$ cat src/rtl/pacman_map_writer.sv
// pacman_map_writer
// Read-modify-write initiator for the 64 x 80 Pac-Man map RAM. A clear request
// reads one map row, tests the addressed tile bit and writes the row back with
// that bit cleared if it was set. It also keeps the remaining-pellet count.
//
// Parameters:
//   READ_LAT     memory read latency (1 or 2 cycles) from the en/addr edge to mem_dout
//   PELLET_INIT  pellet count loaded at reset
//
// Ports:
//   clka, rstn            clock (rising edge), asynchronous active-low reset
//   clr_valid/x/y         clear request: tile column 0..79, row 0..63
//   clr_ready             high only while idle
//   mem_en/we/addr/din    RAM command port (all registered)
//   mem_dout              RAM read data, bit n = tile column n
//   done_valid            one-cycle pulse when a request finishes
//   eat_pulse             one-cycle pulse with done_valid when a pellet was present
//   bad_req               one-cycle pulse when a request has clr_x > 79
//   pellet_count          remaining pellets (saturates at 0)
//   all_clear             pellet_count == 0
module pacman_map_writer #(
    parameter int unsigned READ_LAT    = 1,
    parameter int unsigned PELLET_INIT = 240
) (
    input  logic        clka,
    input  logic        rstn,
    input  logic        clr_valid,
    input  logic [6:0]  clr_x,
    input  logic [5:0]  clr_y,
    output logic        clr_ready,
    output logic        mem_en,
    output logic        mem_we,
    output logic [5:0]  mem_addr,
    output logic [79:0] mem_din,
    input  logic [79:0] mem_dout,
    output logic        done_valid,
    output logic        eat_pulse,
    output logic        bad_req,
    output logic [12:0] pellet_count,
    output logic        all_clear
);

    localparam logic [12:0] CntInit  = 13'(PELLET_INIT);
    localparam logic [1:0]  WaitLoad = 2'(READ_LAT - 1);

    typedef enum logic [1:0] {StIdle, StRd, StWait, StWr} state_e;

    state_e      state_q, state_d;
    logic [1:0]  wait_q, wait_d;
    logic [6:0]  x_q;
    logic [5:0]  y_q;

    // Registered outputs and their next values.
    logic        ready_q, ready_d;
    logic        en_q, en_d;
    logic        we_q, we_d;
    logic [5:0]  addr_q, addr_d;
    logic [79:0] din_q, din_d;
    logic        done_q, done_d;
    logic        eat_q, eat_d;
    logic        bad_q, bad_d;
    logic [12:0] cnt_q, cnt_d;

    logic        accept;
    logic        x_bad;
    logic        wait_last;
    logic        hit;
    logic [79:0] row_clr;

    assign accept    = (state_q == StIdle) && clr_valid;
    assign x_bad     = clr_x > 7'd79;
    assign wait_last = (state_q == StWait) && (wait_q == 2'd0);
    // x_q is only ever loaded with a legal column, so the index stays inside the row.
    assign hit       = mem_dout[x_q];
    assign row_clr   = mem_dout & ~(80'd1 << x_q);

    // State register.
    always_ff @(posedge clka or negedge rstn) begin
        if (!rstn) begin
            state_q <= StIdle;
            wait_q  <= 2'd0;
        end else begin
            state_q <= state_d;
            wait_q  <= wait_d;
        end
    end

    // Next-state logic.
    always_comb begin
        state_d = state_q;
        wait_d  = wait_q;
        unique case (state_q)
            StIdle: begin
                if (clr_valid && !x_bad) begin
                    state_d = StRd;
                end
            end
            StRd: begin
                state_d = StWait;
                wait_d  = WaitLoad;
            end
            StWait: begin
                if (wait_q == 2'd0) begin
                    state_d = StWr;
                end else begin
                    wait_d = wait_q - 2'd1;
                end
            end
            StWr: begin
                state_d = StIdle;
            end
            default: begin
                state_d = StIdle;
            end
        endcase
    end

    // Output logic: computes the value every registered output takes in the
    // cycle that follows, so the outputs line up with the state they belong to.
    always_comb begin
        ready_d = (state_d == StIdle);
        en_d    = 1'b0;
        we_d    = 1'b0;
        addr_d  = addr_q;
        din_d   = din_q;
        done_d  = 1'b0;
        eat_d   = 1'b0;
        bad_d   = accept && x_bad;
        cnt_d   = cnt_q;

        if (state_d == StRd) begin
            en_d   = 1'b1;
            addr_d = clr_y;
        end

        // Last WAIT cycle: the read row is on mem_dout, so decide and stage the write.
        if (wait_last) begin
            done_d = 1'b1;
            eat_d  = hit;
            if (hit) begin
                en_d   = 1'b1;
                we_d   = 1'b1;
                addr_d = y_q;
                din_d  = row_clr;
                if (cnt_q != 13'd0) begin
                    cnt_d = cnt_q - 13'd1;
                end
            end
        end
    end

    always_ff @(posedge clka or negedge rstn) begin
        if (!rstn) begin
            ready_q <= 1'b1;
            en_q    <= 1'b0;
            we_q    <= 1'b0;
            addr_q  <= 6'd0;
            din_q   <= 80'd0;
            done_q  <= 1'b0;
            eat_q   <= 1'b0;
            bad_q   <= 1'b0;
            cnt_q   <= CntInit;
        end else begin
            ready_q <= ready_d;
            en_q    <= en_d;
            we_q    <= we_d;
            addr_q  <= addr_d;
            din_q   <= din_d;
            done_q  <= done_d;
            eat_q   <= eat_d;
            bad_q   <= bad_d;
            cnt_q   <= cnt_d;
        end
    end

    // Request latch; only loaded on a legal accept.
    always_ff @(posedge clka or negedge rstn) begin
        if (!rstn) begin
            x_q <= 7'd0;
            y_q <= 6'd0;
        end else if (accept && !x_bad) begin
            x_q <= clr_x;
            y_q <= clr_y;
        end
    end

    assign clr_ready    = ready_q;
    assign mem_en       = en_q;
    assign mem_we       = we_q;
    assign mem_addr     = addr_q;
    assign mem_din      = din_q;
    assign done_valid   = done_q;
    assign eat_pulse    = eat_q;
    assign bad_req      = bad_q;
    assign pellet_count = cnt_q;
    assign all_clear    = (cnt_q == 13'd0);

endmodule
$ cat config.mk
export PLATFORM = ihp-sg13g2
export DESIGN_NAME = pacman_map_writer
export DESIGN_NICKNAME = d
export VERILOG_FILES = /design/src/rtl/pacman_map_writer.sv
export SDC_FILE = /design/constraint.sdc
export NUM_CORES = 1
export LEC_CHECK = 0
export BUFFER_PORTS_ARGS = -buffer_cell sg13g2_buf_2
export CORE_UTILIZATION = 30
export CTS_BUF_LIST = sg13g2_buf_16
export DETAILED_ROUTE_END_ITERATION = 7
export GPL_TIMING_DRIVEN = 0
export HOLD_SLACK_MARGIN = 0.1
export MAX_ROUTING_LAYER = Metal4
export SLEW_MARGIN = 15
export SYNTH_ARGS = -nofsm -noshare
export SYNTH_HDL_FRONTEND = slang
export SYNTH_SLANG_ARGS = --single-unit
export TNS_END_PERCENT = 20
$ cat constraint.sdc
create_clock -name clka -period 3.4 [get_ports clka]
set_input_delay 0.51 -clock clka [delete_from_list [all_inputs] [get_ports clka]]
set_output_delay 0.51 -clock clka [all_outputs]
set_load 0.1 [all_outputs]
* Yosys cells after proc, flatten, opt, wreduce, memory -nomap -nowiden
Index checks and enable logic that the tools add are counted.
** Word-level totals
- Bits in registers :: 122
- Word-level logic and storage cells :: 57
- Output and inout port bits :: 106
- Input bits :: 96
** Operators by class
- Shift operators :: 1
- Bitwise operators :: 2
- Magnitude comparators :: 2
- Muxes and demuxes :: 17
- $add $sub $neg :: 2
- Equal/unequal tests :: 5
- Reduce and logical (&&, ||, !) cells :: 15
** Operators with widths (count)
- 80-bit bitwise AND :: 1
- 80-bit inverter :: 1
- 1-bit by 7-bit << shifter with 80-bit output (first input constant) :: 1
- 6-bit two-way mux :: 3
- 13-bit logical NOT :: 1
- 13-bit nonzero test :: 1
- 13-bit by 1-bit subtractor with 13-bit output (second input constant) :: 1
- 7-bit by 8-bit < comparator with 1-bit output (second input constant) :: 1
- 1-bit two-way mux :: 8
- 2-bit case mux with 4 select lines :: 1
- 1-bit binary-select mux with 7-bit select :: 1
- 7-bit > comparator (second input constant) :: 1
- 2-bit logical NOT :: 3
- 2-bit two-way mux :: 3
- 1-bit logical AND :: 5
- 2-bit by 1-bit == test with 1-bit output (second input constant) :: 2
- 2-bit == test (second input constant) :: 2
- 2-bit case mux with 2 select lines :: 1
- 2-bit AND reduction :: 2
- 3-bit AND reduction :: 1
- 2-bit inequality test (second input constant) :: 1
- 2-bit nonzero test :: 1
- 2-bit by 1-bit subtractor with 2-bit output (second input constant) :: 1
- 1-bit logical NOT :: 1

* Logic depth before layout (Yosys ltp)
- Depth after elaboration :: 9
- Depth in mapped cells :: 12

* Least setup slack after synthesis
OpenSTA, ideal clock, no wires.
- Path kind :: flip-flop to output port
- Start point :: reg cnt_q[0] (netlist: pellet_count[0])
- End point :: out all_clear
- Stages on the path, launching flop included :: 7
- Path slack :: 1552 ps
- Buffers on the path :: 1
- Data required time :: 2890 ps
- Arrival :: 1338 ps
- Cells stage by stage :: dfrbpq_1 > nor4_2 > nand4_1 > nor2_1 > nand2b_2 > nor4_2 > buf_8
** Between the ends
- Longest elaborated chain between the ends :: 1
** RTL lines
- from (decl) :: RTL line 62 : logic [12:0] cnt_q, cnt_d;
- from (signal assigned) :: RTL line 162 : cnt_q <= CntInit;
- from (signal assigned) :: RTL line 172 : cnt_q <= cnt_d;
- 13-bit logical NOT :: RTL line 196 : assign all_clear = (cnt_q == 13'd0);
- to (decl) :: RTL line 40 : output logic all_clear
Every way passes these cells.

* Worst setup path in the final report
- Start point :: reg x_q[0]
- End point :: reg din_q[14] (netlist: mem_din[14])
** Between the ends
- Longest elaborated chain between the ends :: 3
** RTL lines
- from (decl) :: RTL line 50 : logic [6:0] x_q;
- from (signal assigned) :: RTL line 182 : x_q <= clr_x;
- 1-bit binary-select mux with 7-bit select or 1-bit by 7-bit << shifter with 80-bit output (tied branches) :: RTL line 74, 75
- 1-bit two-way mux (not written as such) or 80-bit inverter (tied branches) :: RTL line 74, 75
- 2-bit AND reduction (no line) or 80-bit bitwise AND (tied branches)
- to (signal assigned) :: RTL line 168 : din_q <= din_d;
- to (decl) :: RTL line 58 : logic [79:0] din_q, din_d;
Several ways; a longest one is shown, not always the timed one. The select of a mux whose other input is x is not followed.
A chain may end at the register's enable or synchronous reset.

==> impl_metrics.ini <==
[final_layout]
drive_above_1_share_pct = 33.1
final_nets = 993
num_antenna_cells = 0
utilization_pct = 42.7
syn_to_final_growth_pct = 38.6

[power]
p_switching_mw = 3.97
p_seq_share_pct = 29.1
p_leak_nw = 1510
pwr-share-clk_pct = 26.8
total_power_mw = 10.4
p_sw_share_pct = 38.2
p_int_mw = 6.43
power_density_nw_per_um2 = 642
irDropWorstVdd_uv = 7500
combPwrFrac_pct = 44.0

[die]
num_rows = 51
tap_cells = 0
core_area_sq_um = 37900
die-height_um = 232
ioPinCount = 202
start_util_pct = 30.8
die_w_um = 232
die_area_sq_um = 54000

[clock_network]
cts_made_buffers = 49
clock_path_buffers = 3
clk_latency_ns = 0.30
clock_sinks = 121
clock-root-buffer = buf_16
cts_hold_buf = 0
path_clk_slew_ns = 0.02
htree_levels = 5
cts_tree = built

[placed_design]
dp_hpwl_mm = 29.2
place_congestion = 0.690
io_buffers = 201

[setup_path]
start_kind = register
cp_max_fo = 8
path_class = reg2reg
required_ns = 3.55
worstSetupEndpointType = register
arrival_ns = 3.30

[synthesis]
syn_area_sq_um = 11700
synth_nets = 684
syn-instance-count = 588
synth-seq-cells = 121
synth_area_per_cell_sq_um = 19.9
yosys_warnings = 1
ys_seq_area_share_pct = 50.7
synthDistinctLibCells = 37

[sta]
rsz0062_at_grt = no
finalSetupTns_ns = 0
fin_crit_sh_pct = 92.6
max_slew_margin_pct = 84.1
whs_ns = 0.279
setup_viol_count_final = 0
fmax_ghz = 0.318
tightest_slew_ns = 0.399
period_minus_slack_ns = 3.15
drv_slew = 0
fin_skew_ns = 0.0290
fanout_violations = 1
timing.final.hold_violations = 0

[outcome]
status = finished with violations
violations = max-fanout violations

[grt]
grt_pass1_vias = 6036
grt_start_max_net_pins = 17
antenna_found_initial = 0
grt_pass1_wl_mm = 50.4
overflow = 0
track_usage_pct = 12.2

[routing]
vias = 5699
wirelength_mm = 36.4
drt-pass1-iter-count = 5
wire_per_inst_um = 40.4
ant_nets = 0
vias_per_cell = 6.32
drtIter0Drc = 365
drcViolationCount = 0

[run]
cap_viol_max_count = 0

[worst_hold_path]
hp-class = reg2reg
stage by stage:
stage	setup slack [ns]	instances	cell area (sq um)
finish	0.251	902	16200
global placement	1.06	789	13500
floorplan	1.55	588	11700
detailed placement	-0.636	846	13900
CTS	0.111	902	16200
global route	0.0317	902	16200
flip-flops by register name, indices dropped and copies added (netlist names):
| name | flops |
|---|---|
| y_q | 6 |
| pellet_count | 13 |
| x_q | 7 |
| eat_pulse | 1 |
| mem_addr | 6 |
| bad_req | 1 |
| done_valid | 1 |
| state_q | 2 |
| wait_q | 2 |
| mem_din | 80 |
| clr_ready | 1 |
| mem_en | 1 |
worst paths after layout:
check	slack [ns]	to	start	cells past startpoint
min in group asynchronous	0.76	y_q[3]	rstn	3
worst min-delay path	0.28	mem_din[30]	mem_din[30]	2
worst min register to register	0.28	mem_din[30]	mem_din[30]	2
worst max register to register	0.25	mem_din[14]	x_q[0]	18
worst max-delay path	0.25	mem_din[14]	x_q[0]	18
max in group asynchronous	1.79	mem_din[11]	rstn	6
cells by family (layout without fill, tap and decap cells):
family,after synthesis,after routing,synth area share [%]
xor gates and xnor gates,7,7,0.869
AOI/OAI and AO/OA,145,145,11.4
muxes,64,64,13.3
buffers and inverters,59,373,9.18
and+or+nand+nor,192,192,14.5
DFF,121,121,50.7
layer usage:
metal,up-vias,global-route usage (%),routed length (um)
Metal5,-,-,0
Metal3,174,14.4,16800
Metal4,0,0.338,2030
Metal1,2808,-,-
Metal2,2717,21.1,17600
cell usage in the layout (no fill, tap or decap), drive strengths merged, types with 3 or more instances in the layout:
cell type	Yosys	routed
buf	47	354
o21ai	139	139
dfrbpq	121	121
nand2	92	92
mux2	44	44
nand2b	21	21
mux4	20	20
inv	12	19
nor2	16	16
and2	15	15
nand3	13	13
nor3	9	9
nor4	8	8
nor2b	7	7
xnor2	4	4
xor2	3	3
power groups by stage:
stage	Combinational (mW)	Sequential, mW	Clock [mW]
after floorplan	1.82	4.70	0
after global placement	4.44	3.03	0
after detailed placement	4.60	3.04	0
after CTS	4.61	3.04	2.81
after global routing	4.81	3.08	2.89
final	4.58	3.03	2.79
cells in the mapped netlist, drive strengths merged:
library cell / count / share of area, %
a21o: 1 / 0.11
a21oi: 2 / 0.20
a221oi: 2 / 0.25
a22oi: 1 / 0.093
and2: 15 / 1.2
and3: 2 / 0.22
buf: 47 / 8.6
dfrbpq: 121 / 51
inv: 12 / 0.56
mux2: 44 / 6.8
mux4: 20 / 6.5
nand2: 92 / 5.8
nand2b: 21 / 1.7
nand3: 13 / 1.0
nand3b: 1 / 0.11
nand4: 2 / 0.19
nor2: 16 / 0.99
nor2b: 7 / 0.57
nor3: 9 / 0.82
nor4: 8 / 1.3
o21ai: 139 / 11
or2: 2 / 0.17
or3: 2 / 0.22
or4: 2 / 0.25
xnor2: 4 / 0.50
xor2: 3 / 0.37
worst max-delay path: stages (launching register included):
cell and delay [ns]:
dfrbpq_1 0.21, buf_16 0.09, buf_2 0.24, buf_16 0.14
buf_2 0.20, buf_16 0.13, buf_1 0.23, mux4_1 0.19
o21ai_1 0.14, a221oi_1 0.12, a221oi_1 0.22, buf_8 0.13
buf_4 0.18, buf_16 0.11, buf_2 0.21, buf_16 0.13
buf_1 0.17, nand2_1 0.09, o21ai_1 0.05
timing repair:
item | in CTS | in global routing
resized for setup | 5 | 1
cloned | 0 | 0
setup buffers | 0 | 0
setup endpoints to repair | 90 | 27
cell type report:
type	instances	area [sq um]
clock buffers	49	2220
flip-flops and latches	121	5930
repair buffers	258	2250
multi-input cells	408	4690
fillers	2264	21700
clock inverters	7	38.1
plain buffers	47	1010
inverters	12	65.3
(Power assumes the default switching activity.)
